--- src/rtl/exu_alu_mdu_ysyx_23060136_if.sv ---
// Handshake and operand/result bundle between the EXU operand mux, the ALU/MDU and the EXU->LSU register.
interface exu_alu_mdu_ysyx_23060136_if #(
  parameter int unsigned XLEN = 32
);
  logic            flush_i;
  logic            in_valid_i;
  logic            in_ready_o;
  logic [4:0]      op_i;
  logic [XLEN-1:0] da_i;
  logic [XLEN-1:0] db_i;
  logic            out_valid_o;
  logic            out_ready_i;
  logic [XLEN-1:0] result_o;
  logic            zero_o;
  logic            less_o;

  modport slave (
    input  flush_i, in_valid_i, op_i, da_i, db_i, out_ready_i,
    output in_ready_o, out_valid_o, result_o, zero_o, less_o
  );

  modport master (
    output flush_i, in_valid_i, op_i, da_i, db_i, out_ready_i,
    input  in_ready_o, out_valid_o, result_o, zero_o, less_o
  );
endinterface

--- src/rtl/exu_alu_mdu_ysyx_23060136.sv ---
// Execute-stage ALU plus RV32M multiply/divide: single-cycle ALU ops, iterative shift-add multiply
// and restoring divide with a final sign-correction step.
module exu_alu_mdu_ysyx_23060136 #(
  parameter int unsigned XLEN     = 32,
  parameter bit          FAST_MUL = 1'b0
) (
  input  logic                               clk,
  input  logic                               rst_n,
  exu_alu_mdu_ysyx_23060136_if.slave         bus
);
  localparam int unsigned SW = $clog2(XLEN);
  localparam logic [XLEN-1:0] MIN_INT = {1'b1, {(XLEN-1){1'b0}}};

  localparam logic [4:0] OP_ADD = 5'd0,  OP_SUB = 5'd1,  OP_SLT = 5'd2,  OP_SLTU = 5'd3,
                         OP_OR  = 5'd4,  OP_AND = 5'd5,  OP_XOR = 5'd6,  OP_SLL  = 5'd7,
                         OP_SRL = 5'd8,  OP_SRA = 5'd9,  OP_MUL = 5'd11, OP_MULH = 5'd12,
                         OP_MULHSU = 5'd13, OP_MULHU = 5'd14, OP_DIV = 5'd15, OP_DIVU = 5'd16,
                         OP_REM = 5'd17, OP_REMU = 5'd18;

  typedef enum logic [1:0] {S_IDLE, S_ITER, S_FIX, S_DONE} state_t;

  state_t            r_state, w_state_nxt;
  logic              w_accept, w_iter_start, w_in_ready;
  logic [XLEN-1:0]   r_result;
  logic              r_out_valid, r_zero, r_less;
  logic [SW-1:0]     r_cnt;
  logic [XLEN-1:0]   r_rem, r_quo, r_dvs;
  logic              r_neg_q, r_neg_r, r_is_div, r_is_rem, r_mul_hi;

  // Shared subtract drives SUB/SLT/SLTU and the branch-compare flags
  logic [XLEN:0]     w_sub;
  logic [XLEN-1:0]   w_diff;
  logic              w_ovf, w_less_s, w_less_u, w_zero;
  assign w_sub    = {1'b0, bus.da_i} + {1'b0, ~bus.db_i} + (XLEN+1)'(1);
  assign w_diff   = w_sub[XLEN-1:0];
  assign w_ovf    = (bus.da_i[XLEN-1] ^ bus.db_i[XLEN-1]) & (bus.da_i[XLEN-1] ^ w_diff[XLEN-1]);
  assign w_less_s = w_ovf ^ w_diff[XLEN-1];
  assign w_less_u = ~w_sub[XLEN];
  assign w_zero   = (w_diff == '0);

  logic [SW-1:0] w_shamt;
  logic          w_is_mul, w_is_div, w_div_zero, w_div_ovf, w_div_special, w_iter_op;
  logic          w_a_sgn, w_b_sgn, w_a_neg, w_b_neg;
  logic [XLEN-1:0] w_a_mag, w_b_mag;
  assign w_shamt       = bus.db_i[SW-1:0];
  assign w_is_mul      = (bus.op_i >= OP_MUL) && (bus.op_i <= OP_MULHU);
  assign w_is_div      = (bus.op_i >= OP_DIV) && (bus.op_i <= OP_REMU);
  assign w_div_zero    = (bus.db_i == '0);
  assign w_div_ovf     = ((bus.op_i == OP_DIV) || (bus.op_i == OP_REM)) &&
                         (bus.da_i == MIN_INT) && (bus.db_i == '1);
  assign w_div_special = w_is_div & (w_div_zero | w_div_ovf);
  assign w_iter_op     = (w_is_mul & ~FAST_MUL) | (w_is_div & ~w_div_special);
  assign w_a_sgn       = (bus.op_i == OP_MUL) || (bus.op_i == OP_MULH) || (bus.op_i == OP_MULHSU) ||
                         (bus.op_i == OP_DIV) || (bus.op_i == OP_REM);
  assign w_b_sgn       = (bus.op_i == OP_MUL) || (bus.op_i == OP_MULH) ||
                         (bus.op_i == OP_DIV) || (bus.op_i == OP_REM);
  assign w_a_neg       = w_a_sgn & bus.da_i[XLEN-1];
  assign w_b_neg       = w_b_sgn & bus.db_i[XLEN-1];
  assign w_a_mag       = w_a_neg ? -bus.da_i : bus.da_i;
  assign w_b_mag       = w_b_neg ? -bus.db_i : bus.db_i;

  // Single-cycle multiplier: sign-extend to 2*XLEN so the truncated product is exact
  logic [2*XLEN-1:0] w_prod_fast;
  assign w_prod_fast = {{XLEN{w_a_neg}}, bus.da_i} * {{XLEN{w_b_neg}}, bus.db_i};

  logic [XLEN-1:0] w_res_single;
  always_comb begin
    w_res_single = bus.db_i;
    case (bus.op_i)
      OP_ADD:    w_res_single = bus.da_i + bus.db_i;
      OP_SUB:    w_res_single = w_diff;
      OP_SLT:    w_res_single = XLEN'(w_less_s);
      OP_SLTU:   w_res_single = XLEN'(w_less_u);
      OP_OR:     w_res_single = bus.da_i | bus.db_i;
      OP_AND:    w_res_single = bus.da_i & bus.db_i;
      OP_XOR:    w_res_single = bus.da_i ^ bus.db_i;
      OP_SLL:    w_res_single = bus.da_i << w_shamt;
      OP_SRL:    w_res_single = bus.da_i >> w_shamt;
      OP_SRA:    w_res_single = $unsigned($signed(bus.da_i) >>> w_shamt);
      OP_MUL:    w_res_single = w_prod_fast[XLEN-1:0];
      OP_MULH, OP_MULHSU, OP_MULHU: w_res_single = w_prod_fast[2*XLEN-1:XLEN];
      OP_DIV, OP_DIVU: w_res_single = w_div_zero ? '1 : MIN_INT;
      OP_REM, OP_REMU: w_res_single = w_div_zero ? bus.da_i : '0;
      default:   w_res_single = bus.db_i;
    endcase
  end

  // One iteration step: r_rem is the running high half / partial remainder, r_quo the shifting low half
  logic [XLEN:0]   w_mul_sum, w_div_shift, w_div_diff;
  assign w_mul_sum   = {1'b0, r_rem} + (r_quo[0] ? {1'b0, r_dvs} : '0);
  assign w_div_shift = {r_rem, r_quo[XLEN-1]};
  assign w_div_diff  = w_div_shift - {1'b0, r_dvs};

  logic [2*XLEN-1:0] w_prod_fix;
  logic [XLEN-1:0]   w_res_iter;
  always_comb begin
    w_prod_fix = r_neg_q ? -{r_rem, r_quo} : {r_rem, r_quo};
    w_res_iter = r_mul_hi ? w_prod_fix[2*XLEN-1:XLEN] : w_prod_fix[XLEN-1:0];
    if (r_is_div)
      w_res_iter = r_is_rem ? (r_neg_r ? -r_rem : r_rem) : (r_neg_q ? -r_quo : r_quo);
  end

  always_ff @(posedge clk or negedge rst_n) begin
    if (!rst_n) r_state <= S_IDLE;
    else        r_state <= w_state_nxt;
  end

  always_comb begin
    w_state_nxt  = r_state;
    w_accept     = 1'b0;
    w_iter_start = 1'b0;
    w_in_ready   = (r_state == S_IDLE) & (~r_out_valid | bus.out_ready_i);
    case (r_state)
      S_IDLE: if (bus.in_valid_i && w_in_ready) begin
        w_accept = 1'b1;
        if (w_iter_op) begin
          w_iter_start = 1'b1;
          w_state_nxt  = S_ITER;
        end
      end
      S_ITER: if (r_cnt == SW'(XLEN-1)) w_state_nxt = S_FIX;
      S_FIX:  w_state_nxt = S_DONE;
      S_DONE: if (bus.out_ready_i) w_state_nxt = S_IDLE;
      default: w_state_nxt = S_IDLE;
    endcase
    if (bus.flush_i) begin
      w_state_nxt  = S_IDLE;
      w_accept     = 1'b0;
      w_iter_start = 1'b0;
    end
  end

  always_ff @(posedge clk or negedge rst_n) begin
    if (!rst_n) begin
      r_result <= '0; r_out_valid <= 1'b0; r_zero <= 1'b0; r_less <= 1'b0; r_cnt <= '0;
      r_rem <= '0; r_quo <= '0; r_dvs <= '0;
      r_neg_q <= 1'b0; r_neg_r <= 1'b0; r_is_div <= 1'b0; r_is_rem <= 1'b0; r_mul_hi <= 1'b0;
    end else if (bus.flush_i) begin
      r_out_valid <= 1'b0;
      r_cnt       <= '0;
    end else begin
      if (r_out_valid && bus.out_ready_i) r_out_valid <= 1'b0;
      if (w_accept) begin
        r_zero <= w_zero;
        r_less <= (bus.op_i == OP_SLTU) ? w_less_u : w_less_s;
        if (!w_iter_op) begin
          r_result    <= w_res_single;
          r_out_valid <= 1'b1;
        end
      end
      if (w_iter_start) begin
        r_rem    <= '0;
        r_quo    <= w_is_div ? w_a_mag : w_b_mag;
        r_dvs    <= w_is_div ? w_b_mag : w_a_mag;
        r_neg_q  <= w_a_neg ^ w_b_neg;
        r_neg_r  <= w_a_neg;
        r_is_div <= w_is_div;
        r_is_rem <= (bus.op_i == OP_REM) || (bus.op_i == OP_REMU);
        r_mul_hi <= (bus.op_i != OP_MUL);
        r_cnt    <= '0;
      end
      if (r_state == S_ITER) begin
        r_cnt <= (r_cnt == SW'(XLEN-1)) ? '0 : r_cnt + SW'(1);
        if (r_is_div) begin
          r_rem <= w_div_diff[XLEN] ? w_div_shift[XLEN-1:0] : w_div_diff[XLEN-1:0];
          r_quo <= {r_quo[XLEN-2:0], ~w_div_diff[XLEN]};
        end else begin
          r_rem <= w_mul_sum[XLEN:1];
          r_quo <= {w_mul_sum[0], r_quo[XLEN-1:1]};
        end
      end
      if (r_state == S_FIX) begin
        r_result    <= w_res_iter;
        r_out_valid <= 1'b1;
      end
    end
  end

  assign bus.in_ready_o  = w_in_ready;
  assign bus.out_valid_o = r_out_valid;
  assign bus.result_o    = r_result;
  assign bus.zero_o      = r_zero;
  assign bus.less_o      = r_less;
endmodule
--- src/flat_wrapper.sv ---
// flat-port wrapper written by rule: the top's interface ports become plain ports
module exu_alu_mdu_ysyx_23060136_flat 
#(
  parameter int unsigned XLEN     = 32,
  parameter bit          FAST_MUL = 1'b0
)
  (clk, rst_n, bus_flush_i, bus_in_valid_i, bus_op_i, bus_da_i, bus_db_i, bus_out_ready_i, bus_in_ready_o, bus_out_valid_o, bus_result_o, bus_zero_o, bus_less_o);
  exu_alu_mdu_ysyx_23060136_if #(.XLEN(XLEN)) bus_i ();
  input  logic clk;
  input  logic rst_n;
  input wire logic [$bits(bus_i.flush_i)-1:0] bus_flush_i;
  input wire logic [$bits(bus_i.in_valid_i)-1:0] bus_in_valid_i;
  input wire logic [$bits(bus_i.op_i)-1:0] bus_op_i;
  input wire logic [$bits(bus_i.da_i)-1:0] bus_da_i;
  input wire logic [$bits(bus_i.db_i)-1:0] bus_db_i;
  input wire logic [$bits(bus_i.out_ready_i)-1:0] bus_out_ready_i;
  output wire logic [$bits(bus_i.in_ready_o)-1:0] bus_in_ready_o;
  output wire logic [$bits(bus_i.out_valid_o)-1:0] bus_out_valid_o;
  output wire logic [$bits(bus_i.result_o)-1:0] bus_result_o;
  output wire logic [$bits(bus_i.zero_o)-1:0] bus_zero_o;
  output wire logic [$bits(bus_i.less_o)-1:0] bus_less_o;
  assign bus_i.flush_i = bus_flush_i;
  assign bus_i.in_valid_i = bus_in_valid_i;
  assign bus_i.op_i = bus_op_i;
  assign bus_i.da_i = bus_da_i;
  assign bus_i.db_i = bus_db_i;
  assign bus_i.out_ready_i = bus_out_ready_i;
  assign bus_in_ready_o = bus_i.in_ready_o;
  assign bus_out_valid_o = bus_i.out_valid_o;
  assign bus_result_o = bus_i.result_o;
  assign bus_zero_o = bus_i.zero_o;
  assign bus_less_o = bus_i.less_o;
  exu_alu_mdu_ysyx_23060136 #(.XLEN(XLEN), .FAST_MUL(FAST_MUL)) u_core (.clk(clk), .rst_n(rst_n), .bus(bus_i));
endmodule
--- config.mk ---
export PLATFORM = ihp-sg13g2
export DESIGN_NAME = exu_alu_mdu_ysyx_23060136_flat
export DESIGN_NICKNAME = d
export VERILOG_FILES = /design/src/rtl/exu_alu_mdu_ysyx_23060136_if.sv /design/src/rtl/exu_alu_mdu_ysyx_23060136.sv /design/src/flat_wrapper.sv
export SDC_FILE = /design/constraint.sdc
export NUM_CORES = 2
export LEC_CHECK = 0
export ABC_AREA = 1
export ABC_CLOCK_PERIOD_IN_PS = 4400
export BUFFER_PORTS_ARGS = -buffer_cell sg13g2_buf_2
export CAP_MARGIN = 20
export CORE_ASPECT_RATIO = 1.75
export CORE_MARGIN = 20
export CORE_UTILIZATION = 47
export CTS_BUF_LIST = sg13g2_buf_16
export CTS_CLUSTER_SIZE = 4
export DETAILED_ROUTE_END_ITERATION = 12
export SETUP_SLACK_MARGIN = 0.02
export SLEW_MARGIN = 20
export SYNTH_ARGS = -nofsm -noshare
export SYNTH_HDL_FRONTEND = slang
export SYNTH_SLANG_ARGS = --single-unit
--- constraint.sdc ---
create_clock -name clk -period 4.4 [get_ports clk]
set_input_delay 0 -clock clk [delete_from_list [all_inputs] [get_ports clk]]
set_output_delay 0 -clock clk [all_outputs]
set_load 0.01 [all_outputs]
; Word-level counts from Yosys, hierarchy flattened
; Index checks and enable logic that the tools add are counted.
; W data, S select, Z words.
[word_totals]
register_bits = 143
input_bits = 74
[op_classes]
addsub = 11
multipliers = 1
n_lt_le_gt_ge = 4
n_eq_ne = 29
shifts = 3
muxes = 47
bitwise = 22
reduce_logical = 29
[op_table]
columns = operator, n
row1 = $mux W32, 21
row2 = $pmux W32 S14, 1
row3 = $neg A32 Y32, 4
row4 = $eq A32 B32 Y1 const B, 2
row5 = $logic_not A32 Y1, 2
row6 = $mul A33 B33 Y64, 1
row7 = $mux W64, 1
row8 = $neg A64 Y64, 1
row9 = $eq A5 B4 Y1 const B, 7
row10 = $add A32 B32 Y33, 1
row11 = $add A32 B33 Y33, 1
row12 = $add A33 B1 Y33 const B, 1
row13 = $sub A33 B32 Y33, 1
row14 = $add A32 B32 Y32, 1
row15 = $and A32 B32 Y32, 1
row16 = $not A32 Y32, 1
row17 = $or A32 B32 Y32, 1
row18 = $shl A32 B5 Y32, 1
row19 = $shr A32 B5 Y32, 1
row20 = $sshr A32 B5 Y32, 1
row21 = $xor A32 B32 Y32, 1
row22 = $mux W31, 1
row23 = $eq A5 B3 Y1 const B, 4
row24 = $eq A5 B5 Y1 const B, 4
row25 = 31 further kinds, 85

; Logic depth before layout (Yosys ltp)
[depth]
word_depth = 16
ltp_mapped = 76
mapped_depth_nobuf = 72

; Worst setup path after synthesis
; No wires, ideal clock.
[synth_timing]
path_kind = input-to-reg
startpoint = in bus_op_i[4]
endpoint = reg u_core.r_result[28] (netlist: u_core.bus.result_o[28])
t_arrival_ns = 4.444
setup_slack_ns = -0.160
stages = 54
cell_sequence = buf_16 > inv_8 > nand3_1 > buf_4 > nor2_2 > a21oi_2 > nand3_1 > buf_2 > and2_1 > buf_8 > buf_8 > buf_16 > nand2_1 > nor2_1 > nand2b_1 > xnor2_1 > xnor2_1 > xor2_1 > (+18 left out) > nand2_2 > nand2_2 > nand2_2 > nand2_2 > nand2_2 > nand2_2 > nand2_2 > nand2_2 > nand2_2 > nand2_2 > nand2_2 > nand2_2 > nand2_1 > xnor2_1 > nand2_2 > a21oi_2 > nand2_2 > nand2_1
[synth_between]
elab_chain_len = 11
word_cells_on_any_way = 50
cone_classes = mul: 1 / order compare: 4 / eq/ne: 18 / mux: 4 / bitwise: 7 / reduce/logical: 16
[synth_rtl]
columns = item, line
row1 = "start, declared", flat_wrapper.sv:13  ; input wire logic [$bits(bus_i.op_i)-1:0] bus_op_i;
row2 = $eq A5 B4 Y1 (tied with other cells), "exu_alu_mdu_ysyx_23060136.sv:53, exu_alu_mdu_ysyx_23060136.sv:55, exu_alu_mdu_ysyx_23060136.sv:69"
row3 = "$logic_or A1 B1 Y1, on equally long branches", "exu_alu_mdu_ysyx_23060136.sv:53, exu_alu_mdu_ysyx_23060136.sv:55, exu_alu_mdu_ysyx_23060136.sv:49"
row4 = $logic_or A1 B1 Y1 or $logic_and A1 B1 Y1 (tied branches), "exu_alu_mdu_ysyx_23060136.sv:53, exu_alu_mdu_ysyx_23060136.sv:49"
row5 = $logic_or A1 B1 Y1 or $logic_and A1 B1 Y1 (tied branches), "exu_alu_mdu_ysyx_23060136.sv:53, exu_alu_mdu_ysyx_23060136.sv:50"
row6 = $logic_or A1 B1 Y1 or $or A1 B1 Y1 (tied branches), "exu_alu_mdu_ysyx_23060136.sv:54, exu_alu_mdu_ysyx_23060136.sv:51"
row7 = "$and A1 B1 Y1, on equally long branches", "exu_alu_mdu_ysyx_23060136.sv:57, exu_alu_mdu_ysyx_23060136.sv:51"
row8 = $mul A33 B33 Y64 or $not A1 Y1 (tied branches), "exu_alu_mdu_ysyx_23060136.sv:64, exu_alu_mdu_ysyx_23060136.sv:52"
row9 = $pmux W32 S14 or $and A1 B1 Y1 (tied branches), "exu_alu_mdu_ysyx_23060136.sv:69, exu_alu_mdu_ysyx_23060136.sv:52"
row10 = $mux W32 or $or A1 B1 Y1 (tied branches), "exu_alu_mdu_ysyx_23060136.sv:146, exu_alu_mdu_ysyx_23060136.sv:52"
row11 = $mux W32 or $ne A2 B2 Y1 (tied branches), n/a
row12 = $mux W32 or $reduce_and A3 Y1 (tied branches), n/a
row13 = "end signal, assigned", exu_alu_mdu_ysyx_23060136.sv:147  ; r_result <= w_res_single;
row14 = "end signal, assigned", exu_alu_mdu_ysyx_23060136.sv:173  ; r_result <= w_res_iter;
row15 = "end, declared", exu_alu_mdu_ysyx_23060136.sv:24  ; logic [XLEN-1:0] r_result;
; Parallel ways exist; a longest one is shown, timed or not. The select of a mux whose other input is x is not followed.
; A chain may end at the register's enable or synchronous reset.

; Final worst setup path
[layout_timing]
startpoint = in bus_db_i[4]
endpoint = reg u_core.r_result[30] (netlist: u_core.bus.result_o[30])
[layout_between]
elab_chain_len = 9
word_cells_on_any_way = 24
cone_classes = add/sub: 3 / mul: 1 / eq/ne: 2 / shift: 3 / mux: 6 / bitwise: 6 / reduce/logical: 3
[layout_rtl]
columns = item, line
row1 = "start, declared", flat_wrapper.sv:15  ; input wire logic [$bits(bus_i.db_i)-1:0] bus_db_i;
row2 = "parallel branches: the longest is 9 deep, another holds $mul A33 B33 Y64", n/a
; Parallel ways; which one is timed is not known. The select of a mux whose other input is x is not followed.

==> results.sh <==
export IMPL_fillCellCount=14570
export IMPL_drtIter0Drc=8843
export IMPL_grt_remaining_overflow=0
export IMPL_dr_wl_metal4_mm=84.11
export IMPL_fin_area_um2=156500
export IMPL_ioPinCount=110
export IMPL_cpMaxStageDelayCell="o21ai_1"
export IMPL_fp_dieH_um=701.9
export IMPL_netlist_top_cells_area="nand2_1 14%, xor2_1 14%, xnor2_1 14%, a21oi_1 8.3%, nor2_1 6.9%"
export IMPL_layout_setup_ws_ns=-0.7628
export IMPL_end_kind="flop"
export IMPL_drv_slew=0
export IMPL_vias=95330
export IMPL_syn_area_um2=117700
export IMPL_final_common_cell="buf_1"
export IMPL_seq_area_frac_synth_pct=5.954
export IMPL_finClkSkew_ns=0.008669
export IMPL_final_cell_mix="4239 x buf_1, 2205 x nand2_1, 1228 x inv_1"
export IMPL_drv_cap=0
export IMPL_crit_required_ns=4.58
export IMPL_antenna_found_initial=1
export IMPL_wl_metal2_mm=188.0
export IMPL_tightest_slew_ns=0.5258
export IMPL_grt_pass1_vias=82980
export IMPL_crit_path_start_kind="input port"
export IMPL_synth_seq_cells=143
export IMPL_relSlewSlack_pct=79.03
export IMPL_reg2reg_slack_ns=-0.52
export IMPL_fin_crit_sh_pct=117.3
export IMPL_metal3_length_mm=130.7
export IMPL_synth_area_per_cell_um2=9.981
export IMPL_hold_path_class="in2reg"
export IMPL_rsz0062_at_grt="true"
export IMPL_wl_per_cell_um=25.07
export IMPL_fin_nets=16240
export IMPL_dp_cells=15730
export IMPL_num_rows=174
export IMPL_hold_violations=0
export IMPL_die_w_um=418.2
export IMPL_syn_inst=11790
export IMPL_clk_pin_slew_ns=0.02
export IMPL_drv_fanout=1
export IMPL_ys_warn_count=1
export IMPL_clock_sinks=143
export IMPL_cts_buffers=49
export IMPL_outcome="complete, but fails checks"
export IMPL_instances_no_fill=16180
export IMPL_period_minus_slack_ns=5.163
export IMPL_ant_nets=0
export IMPL_drive_gt1_share_pct=7.825
export IMPL_drc=0
export IMPL_critPathKind="in2reg"
export IMPL_cpMostUsedCell="buf_1"
export IMPL_max_stage_delay_ns=0.20
export IMPL_dpl_instance_area_um2=149500
export IMPL_cp_arrival_ns=5.34
export IMPL_synth_nets=11860
export IMPL_yosysUniqueCellTypes=38
export IMPL_violations="fanout limit, setup timing"
export IMPL_yosysTopAreaCell="nand2_1"
export IMPL_dr_pass1_iters=8
export IMPL_tns_ns=-21.65
export IMPL_clock_latency_ns=0.30
export IMPL_dieArea_um2=293500
export IMPL_grt_use_total_pct=17.08
export IMPL_yosysTopAreaCellShare_pct=14.08
export IMPL_taps=0
export IMPL_htreeDepth=5
export IMPL_area_growth_pct=33.00
export IMPL_dp_hpwl_mm=351.9
export IMPL_core_um2=248500
export IMPL_setup_violations_final=62
export IMPL_multiInputGateArea_um2=97650
export IMPL_grt_max_degree=17
export IMPL_routed_wl_mm=405.6
export IMPL_antenna_cells=0
export IMPL_portBuffers=109
export IMPL_grt_first_pass_wirelength_mm=592.7
export IMPL_cts_tree="built"
export IMPL_via_per_inst=5.892
export IMPL_seqCellArea_um2=7007
export IMPL_cts_root_buf="buf_16"
export IMPL_initial_core_util_pct=47.35
export IMPL_clockBufferDepth=3
export IMPL_clock_fmax_mhz=193.7
export IMPL_crit_fanout=8
export IMPL_gp_congestion=0.7282
## per-stage QoR
stage               hold WS [ns]  utilization [%]  setup WS (ns)
floorplan                0.09701                -        -0.1119
global placement          0.2125            60.18        -0.7807
detailed placement        0.2244            60.18        -0.9363
CTS                      0.08951            62.04        -0.4365
global route              0.1525            62.98         -1.041
finish                    0.1353            62.98        -0.7628
## what timing repair did
| item | CTS | global route |
|---|---|---|
| hold buffers | 2 | 0 |
| setup buffers | 227 | 179 |
| gates resized for setup | 137 | 253 |
| endpoints found under the setup margin | 121 | 143 |
| pin swaps | 119 | 298 |
| endpoints found under the hold margin | 2 | 0 |
## worst paths after layout
path	end	start	cells past startpoint
max	u_core.bus.result_o[30]	bus_db_i[4]	61
min	u_core.r_is_rem	bus_op_i[2]	6
max reg2reg	u_core.r_rem[18]	u_core.r_dvs[1]	56
max in group asynchronous	u_core.r_dvs[0]	rst_n	5
min in group asynchronous	u_core.bus.out_valid_o	rst_n	2
min reg2reg	u_core.bus.result_o[27]	u_core.bus.result_o[27]	2
## cells in the mapped netlist
cell and instances:
nor2b_2 2, a221oi_1 88, buf_8 56, inv_1 1231, nor2b_1 237, a21o_1 264
inv_2 15, buf_1 377, nor3_2 3, a22oi_1 131, nand4_1 53, and4_1 1
nand3_1 415, nand2b_1 418, nand2_1 2283, nor2_1 1116, nor2_2 8, mux2_1 41
nand2b_2 5, dfrbpq_1 143, nor4_1 32, nand2_2 134, or2_1 25, o21ai_1 726
buf_16 9, buf_4 68, inv_4 5, and2_1 270, xor2_1 1120, a21oi_2 10
a21oi_1 1073, nand3b_1 40, nor3_1 94, xnor2_1 1098, and3_1 8, and2_2 1
inv_8 1, buf_2 187
## cell type report
| type | instances | area share (%) |
|---|---|---|
| clock buffer | 49 | 1.420 |
| inverter | 1252 | 4.433 |
| clock inverter | 15 | 0.05218 |
| timing repair buffer | 5024 | 27.21 |
| multi-input combinational | 9696 | 62.41 |
| sequential | 143 | 4.478 |
## metal layers
metal   vias up  GRT usage, %  part of all wire, %
Metal5        -       0.08609                 0.70
Metal4      454         7.246                   21
Metal3     7335         20.02                   32
Metal2    41540         44.19                   46
Metal1    45990             -                    -
## cell families (layout without fill, tap and decap cells)
| group | count (synthesis) | after routing | share of synthesized area [%] |
|---|---|---|---|
| simple gates | 5145 | 5145 | 34.98 |
| compound gates | 2292 | 2292 | 19.14 |
| xor+xnor | 2218 | 2218 | 27.36 |
| buf+inv | 1949 | 6340 | 11.93 |
| flops | 143 | 143 | 5.954 |
| mux | 41 | 41 | 0.6323 |
## flip-flops by register name, summed over array words and instances, names as in the netlist, 2 cells and up
| name | cells |
|---|---|
| u_core.r_rem | 32 |
| u_core.r_cnt | 5 |
| u_core.r_quo | 32 |
| u_core.r_state | 2 |
| u_core.bus.result_o | 32 |
| u_core.r_dvs | 32 |
## worst max-delay path: cells and delay by family
family,cells,cell delay (ns)
compound gates,12,1.39
buf+inv,21,1.51
xor+xnor,1,0.10
simple gates,27,2.31
Power is left out: the tool's default activity adds up to more than one toggle a clock period on the data nets, which glitch-free logic cannot reach.
